==> src/rtl/button_event_arbiter.sv <==
// Button event arbiter: synchronizes and debounces N_CH raw button levels,
// turns each accepted level change into a press/release event held in a
// one-entry slot per channel, and arbitrates the slots round-robin onto a
// single valid/ready event output. A dropped event sets a sticky overflow flag.
module button_event_arbiter #(
  parameter int N_CH      = 4,
  parameter int DB_CYCLES = 16
) (
  input  logic                    clk,
  input  logic                    reset_n,
  input  logic [N_CH-1:0]         btn_raw,
  input  logic                    evt_ready,
  input  logic                    clr_overflow,
  output logic                    evt_valid,
  output logic [$clog2(N_CH)-1:0] evt_ch,
  output logic                    evt_type,
  output logic [N_CH-1:0]         btn_state,
  output logic                    overflow
);

  localparam int CH_W  = $clog2(N_CH);
  localparam int CNT_W = (DB_CYCLES > 1) ? $clog2(DB_CYCLES) : 1;
  localparam logic [CNT_W-1:0] CNT_LAST = CNT_W'(DB_CYCLES - 1);
  localparam logic [CNT_W-1:0] CNT_ONE  = CNT_W'(1);
  localparam logic [CH_W-1:0]  LAST_CH  = CH_W'(N_CH - 1);

  logic [N_CH-1:0]  sync1_r;
  logic [N_CH-1:0]  sync2_r;
  logic [CNT_W-1:0] cnt_r     [N_CH];
  logic [CNT_W-1:0] cnt_nxt_s [N_CH];
  logic [N_CH-1:0]  btn_state_r;
  logic [N_CH-1:0]  toggle_s;

  logic [N_CH-1:0]  occ_r;
  logic [N_CH-1:0]  typ_r;
  logic [N_CH-1:0]  drain_s;
  logic             drop_s;
  logic             overflow_r;

  logic             evt_valid_r;
  logic [CH_W-1:0]  evt_ch_r;
  logic             evt_type_r;
  logic [CH_W-1:0]  last_r;
  logic             load_s;
  logic             grant_s;
  logic [CH_W-1:0]  grant_ch_s;

  assign evt_valid = evt_valid_r;
  assign evt_ch    = evt_ch_r;
  assign evt_type  = evt_type_r;
  assign btn_state = btn_state_r;
  assign overflow  = overflow_r;

  // Debounce: count consecutive disagreeing edges, toggle on the last one.
  always_comb begin
    toggle_s = '0;
    for (int c = 0; c < N_CH; c++) begin
      cnt_nxt_s[c] = '0;
      if (sync2_r[c] != btn_state_r[c]) begin
        if (cnt_r[c] == CNT_LAST) begin
          toggle_s[c]  = 1'b1;
          cnt_nxt_s[c] = '0;
        end else begin
          cnt_nxt_s[c] = cnt_r[c] + CNT_ONE;
        end
      end else begin
        cnt_nxt_s[c] = '0;
      end
    end
  end

  // Synchronizer flops, debounce counters and debounced levels.
  always_ff @(posedge clk or negedge reset_n) begin
    if (!reset_n) begin
      sync1_r     <= '0;
      sync2_r     <= '0;
      btn_state_r <= '0;
      for (int c = 0; c < N_CH; c++) begin
        cnt_r[c] <= '0;
      end
    end else begin
      sync1_r     <= btn_raw;
      sync2_r     <= sync1_r;
      btn_state_r <= btn_state_r ^ toggle_s;
      for (int c = 0; c < N_CH; c++) begin
        cnt_r[c] <= cnt_nxt_s[c];
      end
    end
  end

  // Round-robin search for the first occupied slot after the last grant.
  always_comb begin
    load_s     = ~evt_valid_r | evt_ready;
    grant_s    = 1'b0;
    grant_ch_s = '0;
    for (int i = 1; i <= N_CH; i++) begin
      int               sum;
      logic [CH_W-1:0]  idx;
      sum = int'(last_r) + i;
      sum = (sum >= N_CH) ? (sum - N_CH) : sum;
      idx = CH_W'(sum);
      if (!grant_s && occ_r[idx]) begin
        grant_s    = 1'b1;
        grant_ch_s = idx;
      end else begin
        grant_s    = grant_s;
        grant_ch_s = grant_ch_s;
      end
    end
  end

  // Per-channel drain strobes and overflow detection.
  always_comb begin
    drain_s = '0;
    for (int c = 0; c < N_CH; c++) begin
      drain_s[c] = load_s & grant_s & (grant_ch_s == CH_W'(c));
    end
    drop_s = |(toggle_s & occ_r & ~drain_s);
  end

  // Event slots: a drained slot may accept a new event on the same edge.
  always_ff @(posedge clk or negedge reset_n) begin
    if (!reset_n) begin
      occ_r <= '0;
      typ_r <= '0;
    end else begin
      for (int c = 0; c < N_CH; c++) begin
        if (toggle_s[c] && (!occ_r[c] || drain_s[c])) begin
          occ_r[c] <= 1'b1;
          typ_r[c] <= ~btn_state_r[c];
        end else if (drain_s[c]) begin
          occ_r[c] <= 1'b0;
        end
      end
    end
  end

  // Sticky overflow flag; a new drop wins over a simultaneous clear.
  always_ff @(posedge clk or negedge reset_n) begin
    if (!reset_n) begin
      overflow_r <= 1'b0;
    end else if (drop_s) begin
      overflow_r <= 1'b1;
    end else if (clr_overflow) begin
      overflow_r <= 1'b0;
    end
  end

  // Output register and round-robin pointer; channel 0 wins first after reset.
  always_ff @(posedge clk or negedge reset_n) begin
    if (!reset_n) begin
      evt_valid_r <= 1'b0;
      evt_ch_r    <= '0;
      evt_type_r  <= 1'b0;
      last_r      <= LAST_CH;
    end else if (load_s) begin
      if (grant_s) begin
        evt_valid_r <= 1'b1;
        evt_ch_r    <= grant_ch_s;
        evt_type_r  <= typ_r[grant_ch_s];
        last_r      <= grant_ch_s;
      end else begin
        evt_valid_r <= 1'b0;
      end
    end
  end

endmodule

==> config.mk <==
export PLATFORM = ihp-sg13g2
export DESIGN_NAME = button_event_arbiter
export DESIGN_NICKNAME = d
export VERILOG_FILES = /design/src/rtl/button_event_arbiter.sv
export SDC_FILE = /design/constraint.sdc
export NUM_CORES = 1
export LEC_CHECK = 0
export CORE_MARGIN = 24
export CORE_UTILIZATION = 27
export CTS_BUF_LIST = sg13g2_buf_8
export DETAILED_ROUTE_END_ITERATION = 16
export DONT_BUFFER_PORTS = 1
export PLACE_DENSITY = 0.4
export SLEW_MARGIN = 15
export SYNTH_ARGS = -nofsm -noshare
export SYNTH_HDL_FRONTEND = slang
export SYNTH_SLANG_ARGS = --single-unit
==> constraint.sdc <==
create_clock -name clk -period 2.4 [get_ports clk]
set_input_delay 0.12 -clock clk [delete_from_list [all_inputs] [get_ports clk]]
set_output_delay 0.12 -clock clk [all_outputs]
set_load 0.05 [all_outputs]
==> results of run 1 <==
==> per-layer routing <==
metal	global-route usage	wire length (um)	vias to the layer above
Metal5	0	0	-
Metal3	0.04802	2345	22
Metal4	0	117	0
Metal2	0.07684	2718	551
Metal1	-	-	642
==> sequential cells by signal, indices dropped and copies added (netlist names), 2 cells and up <==
name and cells:
btn_state 4, occ_r 4, evt_ch 2, last_r 2, typ_r 4, cnt_r 16, sync1_r 4, sync2_r 4
==> kinds of logic after synthesis <==
| group | after synthesis | share of synthesized area |
|---|---|---|
| flops | 43 | 0.6060 |
| mux | 10 | 0.05793 |
| buf+inv | 15 | 0.03653 |
| simple gates | 68 | 0.1722 |
| xor+xnor | 16 | 0.06681 |
| compound gates | 21 | 0.06053 |
==> cells in the final DEF (no fill, tap or decap), types with 2 or more instances in the layout <==
cell type,netlist,final
dlygate4sd3_1,0,4
nand2b_1,8,8
buf_8,2,9
nor3_1,4,4
nand3_1,5,5
xor2_1,8,8
xnor2_1,8,8
and2_1,2,2
dfrbpq_1,43,43
a21o_1,2,2
nand4_1,5,5
o21ai_1,10,10
a21oi_1,6,6
nor2_1,25,25
nand2_1,8,8
inv_1,10,15
mux2_1,9,9
buf_1,1,2
or2_1,4,4
==> per-stage QoR <==
step / cell area (um^2) / utilization / worst slack, ns / cells
4_1_cts: 3723 / 0.2998 / 0.8730 / 188
3_3_place_gp: 3418 / 0.2753 / 0.9161 / 170
2_1_floorplan: 3476 / - / 1.244 / 173
5_1_grt: 3723 / 0.2998 / 0.7350 / 188
3_5_place_dp: 3418 / 0.2753 / 0.8891 / 170
6_report: 3723 / 0.2998 / 0.8667 / 188
==> layout make-up <==
cell class                      count  share of cell area
Sequential cell                    43              0.5658
Multi-Input combinational cell    115              0.3338
Clock buffer                        9             0.05702
Timing Repair Buffer                6             0.02144
Inverter                           10             0.01462
Clock inverter                      5            0.007310
==> path summary, 6_finish.rpt <==
path | start | end | slack (ns) | depth (start not counted)
setup / recovery | occ_r[3] | typ_r[3] | 0.87 | 6
hold / removal | reset_n | sync1_r[0] | 0.05 | 0
setup reg to reg | occ_r[3] | typ_r[3] | 0.87 | 6
hold reg to reg | sync1_r[0] | sync2_r[0] | 0.19 | 0
max in group asynchronous | reset_n | evt_ch[1] | 2.32 | 0
min in group clk | evt_ready | evt_valid | 0.10 | 2
==> critical path, stage by stage, from the launching register on <==
cell	delay (ns)
dfrbpq_1	0.21
buf_1	0.15
a21oi_1	0.09
a221oi_1	0.47
nand3_1	0.17
o21ai_1	0.15
mux2_1	0.18
==> power groups by stage <==
stage	Sequential [mW]	Clock [mW]	Combinational, mW
2_1_floorplan	1.09	0	0.118
3_3_place_gp	1.10	0	0.125
3_5_place_dp	1.10	0	0.126
4_1_cts	1.09	0.485	0.130
5_1_grt	1.09	0.521	0.142
6_report	1.09	0.470	0.129
==> summary.txt, run 1 <==
CTS
  – Setup bufs post-CTS: 0
  – H-tree Lvls: 3
  – Total CTS buffers: 9
  – Sink Count: 43
  – Worst-skew pair later-pin latency: 0.17 ns
  – Clock Tree Buf Depth: 2
  – Hold-fix buffers, CTS: 4
  – Reg clk slew, reported paths: 0.03 ns
  – CTS tree: done
  – Post-CTS sizing: 0
  – Root buffer cell: buf_8

Worst setup path
  – Arr. time, crit path: 1.59 ns
  – Worst setup EP type: register
  – Crit Path Class: register to register
  – Worst Setup Start Kind: register
  – Req. time, crit path: between 2 and 2.5 ns
  – Critical path peak fanout: 8

Routing
  – Post-route DRC violation count: 0
  – Drt total wl: 5.181 mm
  – Detailed-route via count: 1215
  – Post-DR wirelength/cell: 27.56 um
  – Drt pass-1 iters: 4
  – ANT nets after route: 0
  – Via/cell ratio: 6.463
  – Initial DRC Count: 64

Timing
  – Clk_skew: 0.002913 ns
  – Slew Limit Fails: 0
  – Max-slew headroom: 0.7829
  – Max Fclk: 652.2 MHz
  – # setup viols final: 0
  – Period utilization: 0.6389
  – Worst Max-Slew Pin Slew: around 0.54 ns
  – Minimum clock period: 1.533 ns
  – Final setup TNS: 0 ns
  – Max-fanout violation count: 0
  – Worst Hold Slack: 0.04895 ns
  – Unrepaired setup endpoints after global routing: no
  – Final Hold Viols: 0

GRT
  – Number of global-route vias before repair: 1300
  – Remaining global-route overflow: 0
  – GRT Total Usage: 0.03042
  – Initial antenna violation count: 0
  – Pin count of the biggest net entering global routing: 44
  – First-pass GRT wire length: 8.380 mm

Yosys
  – Most instantiated cells after synthesis: dfrbpq_1 (43), nor2_1 (25), inv_1 (10), o21ai_1 (10), mux2_1 (9)
  – Cell taking the most area after synthesis: dfrbpq_1
  – Area share of the largest cell type after synthesis: 0.6060
  – Sequential area share after synthesis: 0.6060
  – Most frequent cell after synthesis: dfrbpq_1
  – Syn_area_per_cell: 20.09 um^2
  – Top_reg_cell synth: dfrbpq_1
  – Gate Count Post-Synth: 173
  – Cell Area, Synth: 3476 um^2
  – Yosys warnings: 1
  – Net count after synthesis: approximately 180
  – Flops & latches, synth: between 40 and 50
  – Top cells by area, synth: dfrbpq_1 (61%), nor2_1 (5.2%), mux2_1 (4.7%), xnor2_1 (3.3%), xor2_1 (3.3%)
  – Library cells used by synthesis: 30

Floorplan
  – Core ar.: between 10000 and 15000 um^2
  – DIE HEIGHT: ~160 um
  – Die Wd: 161.5 um
  – Row count: 29
  – Initial Utilization: 0.2800
  – Taps Inserted: 0
  – IO Count: 17
  – Die area: 26070 um^2

Power
  – Clock share of power: 0.278
  – Power density over the cells: about 450 nW/um^2
  – Sequential share of power: 0.645
  – Maximum VDD drop: approximately 2.3 mV
  – P_leak: 561.1 nW
  – Sw Pwr: about 310 uW
  – Internal power consumption: 1.374 mW
  – Comb power frac: 0.077
  – Switching part of the total power: 0.1859
  – Total power: 1.688 mW

Cells and area
  – ANT cells: 0
  – Seq. cell area: 2107 um^2
  – Multi-input gate area: between 1000 and 1500 um^2
  – Fillcell total: 817
  – P&R area growth vs syn: 7.098%
  – Fin nets: 193
  – Share of layout cells above drive strength 1: 0.06915

Min path
  – Worst Hold Class: primary input to asynchronous set/reset pin

Outcome
  – Status: completed

Place
  – RD Place Congestion: about 0.48
  – Hpwl dp: 3.672 mm
  – # port buffers: 0

Job
  – MaxCap Viol Count: 0
No activity file was read; power rests on OpenSTA's default activity.
==> inputs of run 2 (changes only) <==
--- a/config.mk
+++ b/config.mk
@@ -10,7 +10,7 @@
 export CTS_BUF_LIST = sg13g2_buf_8
 export DETAILED_ROUTE_END_ITERATION = 16
 export DONT_BUFFER_PORTS = 1
-export PLACE_DENSITY = 0.4
+export PLACE_DENSITY = 0.42
 export SLEW_MARGIN = 15
 export SYNTH_ARGS = -nofsm -noshare
 export SYNTH_HDL_FRONTEND = slang
==> constraint.sdc (replaced) <==
create_clock -name clk -period 1.3 [get_ports clk]
set_input_delay 0.065 -clock clk [delete_from_list [all_inputs] [get_ports clk]]
set_output_delay 0.065 -clock clk [all_outputs]
set_load 0.05 [all_outputs]
==> run 2 against run 1 <==
  * The run now ends with negative hold slack, max-fanout violations unresolved
  * Routed wire length is 4.4% higher
  * Largest power group unchanged
  * Utilization is 1.2 points higher
  * Flip-flop and latch count stayed put
  * Clock power is 85% higher
  * First-iteration DRC count is 16% higher
  * Critical path depth stayed put
  * Via count is 3.5% higher
==> summary.txt, run 2 (synthesis gave the netlist of run 1 again) <==
Outcome
  – Status: complete, but fails checks (was completed)
  – Failing checks: negative hold slack, max-fanout violations

Timing
  – Clk_skew: 0.002541 ns (was 0.002913 ns)
  – Slew Limit Fails: 0 (unchanged)
  – Worst Max-Slew Pin Slew: 0.3370 ns (was 0.5443 ns)
  – Final Hold Viols: 11 (was 0)
  – Max-slew headroom: 0.8656 (was 0.7829)
  – Worst Hold Slack: -0.006986 ns (was 0.04895 ns)
  – Unrepaired setup endpoints after global routing: no (unchanged)
  – Minimum clock period: 1.235 ns (was 1.533 ns)
  – Period utilization: 0.9499 (was 0.6389)
  – Final setup TNS: 0 ns (unchanged)
  – # setup viols final: 0 (unchanged)
  – Max Fclk: 809.8 MHz (was 652.2 MHz)
  – Max-fanout violation count: 1 (was 0)

Floorplan
  – Die area: 26070 um^2 (unchanged)
  – Core ar.: 12420 um^2 (unchanged)
  – Row count: 29 (unchanged)
  – Initial Utilization: 0.2800 (unchanged)
  – Die Wd: 161.5 um (unchanged)
  – IO Count: 17 (unchanged)
  – Taps Inserted: 0 (unchanged)
  – DIE HEIGHT: 161.5 um (unchanged)

Routing
  – Post-DR wirelength/cell: 26.38 um (was 27.56 um)
  – Initial DRC Count: 74 (was 64)
  – Post-route DRC violation count: 0 (unchanged)
  – ANT nets after route: 0 (unchanged)
  – Drt pass-1 iters: 4 (unchanged)
  – Detailed-route via count: 1258 (was 1215)
  – Drt total wl: 5.407 mm (was 5.181 mm)
  – Via/cell ratio: 6.137 (was 6.463)

Job
  – MaxCap Viol Count: 0 (unchanged)

Worst setup path
  – Instance count on the critical path: 6 (unchanged)
  – Reg2reg setup slack: 0.07 ns (was 0.87 ns)
  – R2R cell count: 6 (unchanged)
  – Worst flop-to-flop path endpoint: evt_type (was typ_r[3])
  – Worst setup EP type: register (unchanged)
  – Slowest-stage cell, CP: mux4_1 (was a221oi_1)
  – Worst r2r src: occ_r[1] (was occ_r[3])
  – Worst setup path end: evt_type (was typ_r[3])
  – Req. time, crit path: 1.35 ns (was 2.46 ns)
  – Arr. time, crit path: 1.29 ns (was 1.59 ns)
  – Critical path peak fanout: 6 (was 8)
  – Crit-path cells: buf_2, nand2b_1, a21oi_2, nor3_2, mux4_1, mux2_1 (was buf_1, a21oi_1, a221oi_1, nand3_1, o21ai_1, mux2_1)
  – Worst Setup Start Kind: register (unchanged)
  – WP buf/inv: 1 (unchanged)
  – Worst path max stage delay: 0.29 ns (was 0.47 ns)
  – Critical Path Source: occ_r[1] (was occ_r[3])
  – Top cell family by delay on the critical path: multiplexers (was compound AO/OA/AOI/OAI gates)
  – Crit Path Class: register to register (unchanged)

Place
  – RD Place Congestion: 0.4699 (was 0.4793)
  – # port buffers: 0 (unchanged)
  – Hpwl dp: 3.828 mm (was 3.672 mm)

GRT
  – GRT Total Usage: 0.03121 (was 0.03042)
  – Grt peak-use layer: Metal2 (unchanged)
  – First-pass GRT wire length: 8.733 mm (was 8.380 mm)
  – Metal4 usage in global routing: 0.002596 (was 0)
  – Pin count of the biggest net entering global routing: 44 (unchanged)
  – Initial antenna violation count: 0 (unchanged)
  – Remaining global-route overflow: 0 (unchanged)
  – Grt Metal3 use: 0.04856 (was 0.04802)
  – GR Layer Usage Metal2: 0.07719 (was 0.07684)
  – Number of global-route vias before repair: 1343 (was 1300)

CTS
  – H-tree Lvls: 3 (unchanged)
  – Total CTS buffers: 9 (unchanged)
  – Clock Tree Buf Depth: 2 (unchanged)
  – Reg clk slew, reported paths: 0.03 ns (about the same)
  – Sink Count: 43 (unchanged)
  – CTS tree: done (unchanged)
  – Root buffer cell: buf_8 (unchanged)
  – Worst-skew pair later-pin latency: 0.17 ns (about the same)

Cells and area
  – Commonest non-fill, non-tap cell in the layout: dfrbpq_1 (unchanged)
  – Core Util, Final: 0.3120 (was 0.2998)
  – Flip-flop count of the largest register after layout: 16 (unchanged)
  – Fin nets: 210 (was 193)
  – P&R area growth vs syn: 11.43% (was 7.098%)
  – Leading cell types in the layout, fill and taps excluded: dfrbpq_1 (42), nor2_1 (24), inv_1 (15), buf_1 (14), o21ai_1 (10) (was dfrbpq_1 (43), nor2_1 (25), inv_1 (15), o21ai_1 (10))
  – Largest register by flop count: cnt_r (unchanged)
  – ANT cells: 0 (unchanged)
  – Share of layout cells above drive strength 1: 0.09756 (was 0.06915)

Min path
  – Worst Hold Class: primary input to asynchronous set/reset pin (unchanged)

Power
  – P_leak: 553.6 nW (was 561.1 nW)
  – Power density over the cells: 816.1 nW/um^2 (was 453.5 nW/um^2)
  – Maximum VDD drop: 3.387 mV (was 2.335 mV)
run 2: through the flow:
stage	cells	setup slack, ns	hold WS (ns)	total power, mW	instance area, um^2
floorplan	173	0.1442	0.09723	2.223	3476
global placement	182	0.06201	0.09750	2.262	3505
detailed placement	182	0.04891	0.09750	2.273	3505
CTS	200	0.02928	0.0008315	3.155	3810
global route	205	0.007212	0.002499	3.272	3874
finish	205	0.06509	-0.006986	3.162	3874
run 2: worst min path at each step:
stage	from	to	cells past startpoint
5_1_grt	reset_n	cnt_r[11]	0
2_1_floorplan	btn_raw[0]	sync1_r[0]	0
3_3_place_gp	btn_raw[1]	sync1_r[1]	0
4_1_cts	reset_n	sync1_r[0]	0
6_report	reset_n	cnt_r[11]	0
3_5_place_dp	btn_raw[0]	sync1_r[0]	0
run 2: final cells by class:
type | instances | area [um^2]
clock buffer | 9 | 212.3
clock inverter | 5 | 27.22
fill | 811 | 8544
inverter | 10 | 54.43
multi-input combinational | 115 | 1252
sequential | 43 | 2108
timing repair buffer | 23 | 219.5
run 2: power by group:
part	internal, mW	switching (mW)
clock	0.520	0.349
combinational	0.133	0.177
sequential	1.90	0.0775
total	2.56	0.603
run 2: metal layers:
metal | vias up | routed length (um)
Metal1 | 672 | -
Metal2 | 571 | 3019
Metal3 | 15 | 2303
Metal4 | 0 | 84
Metal5 | - | 0
run 2: repair_timing:
action | CTS | global route
endpoints found under the setup margin | 0 | 4
endpoints found under the hold margin | 4 | 12
gates resized for setup | 0 | 6
setup buffers | 0 | 4
hold buffers | 4 | 1
==> inputs of run 3 (changes only) <==
--- a/config.mk
+++ b/config.mk
@@ -7,7 +7,7 @@
 export LEC_CHECK = 0
 export CORE_MARGIN = 24
 export CORE_UTILIZATION = 27
-export CTS_BUF_LIST = sg13g2_buf_8
+export CTS_BUF_LIST = sg13g2_buf_2
 export DETAILED_ROUTE_END_ITERATION = 16
 export DONT_BUFFER_PORTS = 1
 export PLACE_DENSITY = 0.42
==> run 3 against run 2 <==
  * The run ends with max-fanout violations unresolved
  * Sequential power is essentially flat
  * Total power fell by 13%
  * Combinational power rose by 12%
  * Fmax up 0.43%
  * Die area is the same
  * Sequential share of layout area up 0.65 points
  * First-iteration DRC count down 1.4%
  * Via count is 0.56% higher
  * Clock power decreased by 49%
  * Register-to-register slack hardly changed
  * Hold slack better by 0.14 ns
  * Cell area shrank 1.3%
  * Critical path type unchanged
  * Critical endpoint is now typ_r[2]
==> summary.txt, run 3 (synthesis gave the netlist of run 1 again) <==
Outcome
  – Status: complete, but fails checks (unchanged)
  – Failing checks: max-fanout violations (was negative hold slack, max-fanout violations)

Place
  – RD Place Congestion: 0.4699 (unchanged)
  – # port buffers: 0 (unchanged)
  – Post-place instance area: 3505 um^2 (unchanged)
  – Hpwl dp: 3.828 mm (unchanged)

Worst setup path
  – Slowest-stage cell, CP: dfrbpq_1 (was mux4_1)
  – R2R cell count: 8 (was 6)
  – Worst setup EP type: register (unchanged)
  – Worst flop-to-flop path endpoint: typ_r[2] (was evt_type)
  – Arr. time, crit path: 1.38 ns (was 1.29 ns)
  – Crit-path cells: buf_2, nand2b_1, a21oi_2, nor3_2, buf_8, buf_1, a22oi_1, mux2_1 (was buf_2, nand2b_1, a21oi_2, nor3_2, mux4_1, mux2_1)
  – Instance count on the critical path: 8 (was 6)
  – Worst setup path end: typ_r[2] (was evt_type)
  – Req. time, crit path: 1.45 ns (was 1.35 ns)
  – Worst r2r src: occ_r[1] (unchanged)
  – Crit Path Class: register to register (unchanged)
  – WP buf/inv: 3 (was 1)
  – Reg2reg setup slack: 0.07 ns (about the same)
  – Worst Setup Start Kind: register (unchanged)
  – Top cell family by delay on the critical path: buffers and inverters (was multiplexers)
  – Critical path peak fanout: 6 (unchanged)
  – Worst path max stage delay: 0.24 ns (was 0.29 ns)
  – Critical Path Source: occ_r[1] (unchanged)

Routing
  – Routed wl Metal3: 2.262 mm (was 2.303 mm)
  – Detailed-route via count: 1265 (was 1258)
  – Metal2 wire length: 3.045 mm (was 3.019 mm)
  – Initial DRC Count: 73 (was 74)
  – Drt pass-1 iters: 4 (unchanged)
  – Post-DR wirelength/cell: 26.18 um (was 26.38 um)
  – Via/cell ratio: 6.111 (was 6.137)
  – ANT nets after route: 0 (unchanged)
  – Drt total wl: 5.419 mm (was 5.407 mm)
  – Post-route DRC violation count: 0 (unchanged)
  – DR WL Metal4: 111 um (was 84 um)

Timing
  – # setup viols final: 0 (unchanged)
  – Minimum clock period: 1.230 ns (was 1.235 ns)
  – Max Fclk: 813.3 MHz (was 809.8 MHz)
  – Unrepaired setup endpoints after global routing: no (unchanged)
  – Max-slew headroom: 0.8911 (was 0.8656)
  – Slew Limit Fails: 0 (unchanged)
  – Max-fanout violation count: 1 (unchanged)
  – Worst Max-Slew Pin Slew: 0.2731 ns (was 0.3370 ns)
  – Period utilization: 0.9459 (was 0.9499)
  – Final setup TNS: 0 ns (unchanged)
  – Final Hold Viols: 0 (was 11)
  – Clk_skew: 0.01466 ns (was 0.002541 ns)

CTS
  – Reg clk slew, reported paths: 0.08 ns (was 0.03 ns)
  – Worst-skew pair later-pin latency: 0.27 ns (was 0.17 ns)
  – Root buffer cell: buf_2 (was buf_8)
  – Clock Tree Buf Depth: 2 (unchanged)
  – H-tree Lvls: 3 (unchanged)
  – CTS tree: done (unchanged)
  – Sink Count: 43 (unchanged)
  – Total CTS buffers: 9 (unchanged)

Power
  – Power density over the cells: 719.8 nW/um^2 (was 816.1 nW/um^2)
  – P_leak: 554.1 nW (was 553.6 nW)
  – Total power: 2.753 mW (was 3.162 mW)
  – Maximum VDD drop: 3.091 mV (was 3.387 mV)

Cells and area
  – Leading cell types in the layout, fill and taps excluded: dfrbpq_1 (43), nor2_1 (24), inv_1 (15), buf_1 (14), buf_2 (12) (was dfrbpq_1 (42), nor2_1 (24), inv_1 (15), buf_1 (14), o21ai_1 (10))
  – ANT cells: 0 (unchanged)
  – Flip-flop count of the largest register after layout: 16 (unchanged)
  – Largest register by flop count: cnt_r (unchanged)
  – Commonest non-fill, non-tap cell in the layout: dfrbpq_1 (unchanged)
  – Fin nets: 212 (was 210)
  – Share of layout cells above drive strength 1: 0.1014 (was 0.09756)
  – Design area: 3825 um^2 (was 3874 um^2)
  – P&R area growth vs syn: 10.02% (was 11.43%)
  – Fillcell total: 813 (was 811)

GRT
  – First-pass GRT wire length: 8.654 mm (was 8.733 mm)
  – Pin count of the biggest net entering global routing: 44 (unchanged)
  – GRT Total Usage: 0.03076 (was 0.03121)
  – Initial antenna violation count: 0 (unchanged)
  – Remaining global-route overflow: 0 (unchanged)
  – Number of global-route vias before repair: 1332 (was 1343)

Floorplan
  – Die Wd: 161.5 um (unchanged)
  – DIE HEIGHT: 161.5 um (unchanged)
  – Taps Inserted: 0 (unchanged)
  – Core ar.: 12420 um^2 (unchanged)
  – Row count: 29 (unchanged)
  – IO Count: 17 (unchanged)
  – Die area: 26070 um^2 (unchanged)
  – Initial Utilization: 0.2800 (unchanged)

Min path
  – Worst Hold Class: primary input to register (was primary input to asynchronous set/reset pin)

Job
  – MaxCap Viol Count: 0 (unchanged)
==> run 3: routing by layer <==
layer / track usage / vias to the layer above / part of all wire
Metal3: 0.04521 / 15 / 0.42
Metal1: - / 674 / -
Metal4: 0.002596 / 0 / 0.020
Metal5: 0 / - / 0
Metal2: 0.07944 / 576 / 0.56
==> run 3: layout make-up <==
class                      count  area (um^2)  area share
clock inverter                 5        27.22    0.007116
clock buffer                   9        81.65     0.02135
timing repair buffer          25        295.7     0.07732
inverter                      10        54.43     0.01423
multi-input combinational    115         1259      0.3292
sequential                    43         2107      0.5508
==> run 3: power breakdown <==
part	total (mW)	switching (mW)	internal, mW
clock network	0.443	0.294	0.148
registers	1.96	0.0763	1.89
logic	0.348	0.191	0.157
total	2.75	0.562	2.19
==> run 3: worst min-delay path by stage <==
stage                       from    endpoint  cells after the start
finish              clr_overflow    overflow                      4
global route        clr_overflow    overflow                      4
CTS                      reset_n  sync1_r[0]                      0
detailed placement    btn_raw[0]  sync1_r[0]                      0
global placement      btn_raw[1]  sync1_r[1]                      0
floorplan             btn_raw[0]  sync1_r[0]                      0
==> run 3: repair_timing <==
action | CTS | global route
setup endpoints to repair | 0 | 6
gates resized for setup | 0 | 5
setup buffers | 0 | 4
endpoints found under the hold margin | 48 | 43
hold buffers | 5 | 2
==> run 3: tightest hold or removal path: stages <==
cell      delay (ns)
nand2b_1        0.10
o21ai_1         0.06
o21ai_1         0.06
nand4_1         0.05
==> run 3: through the flow <==
stage	instances	utilization	hold slack (ns)	setup slack, ns
2_1_floorplan	173	-	0.09723	0.1442
3_3_place_gp	182	0.2823	0.09750	0.06201
3_5_place_dp	182	0.2823	0.09750	0.04891
4_1_cts	201	0.2976	-0.09503	0.01615
5_1_grt	207	0.3080	0.1128	0.02517
6_report	207	0.3080	0.1305	0.07039
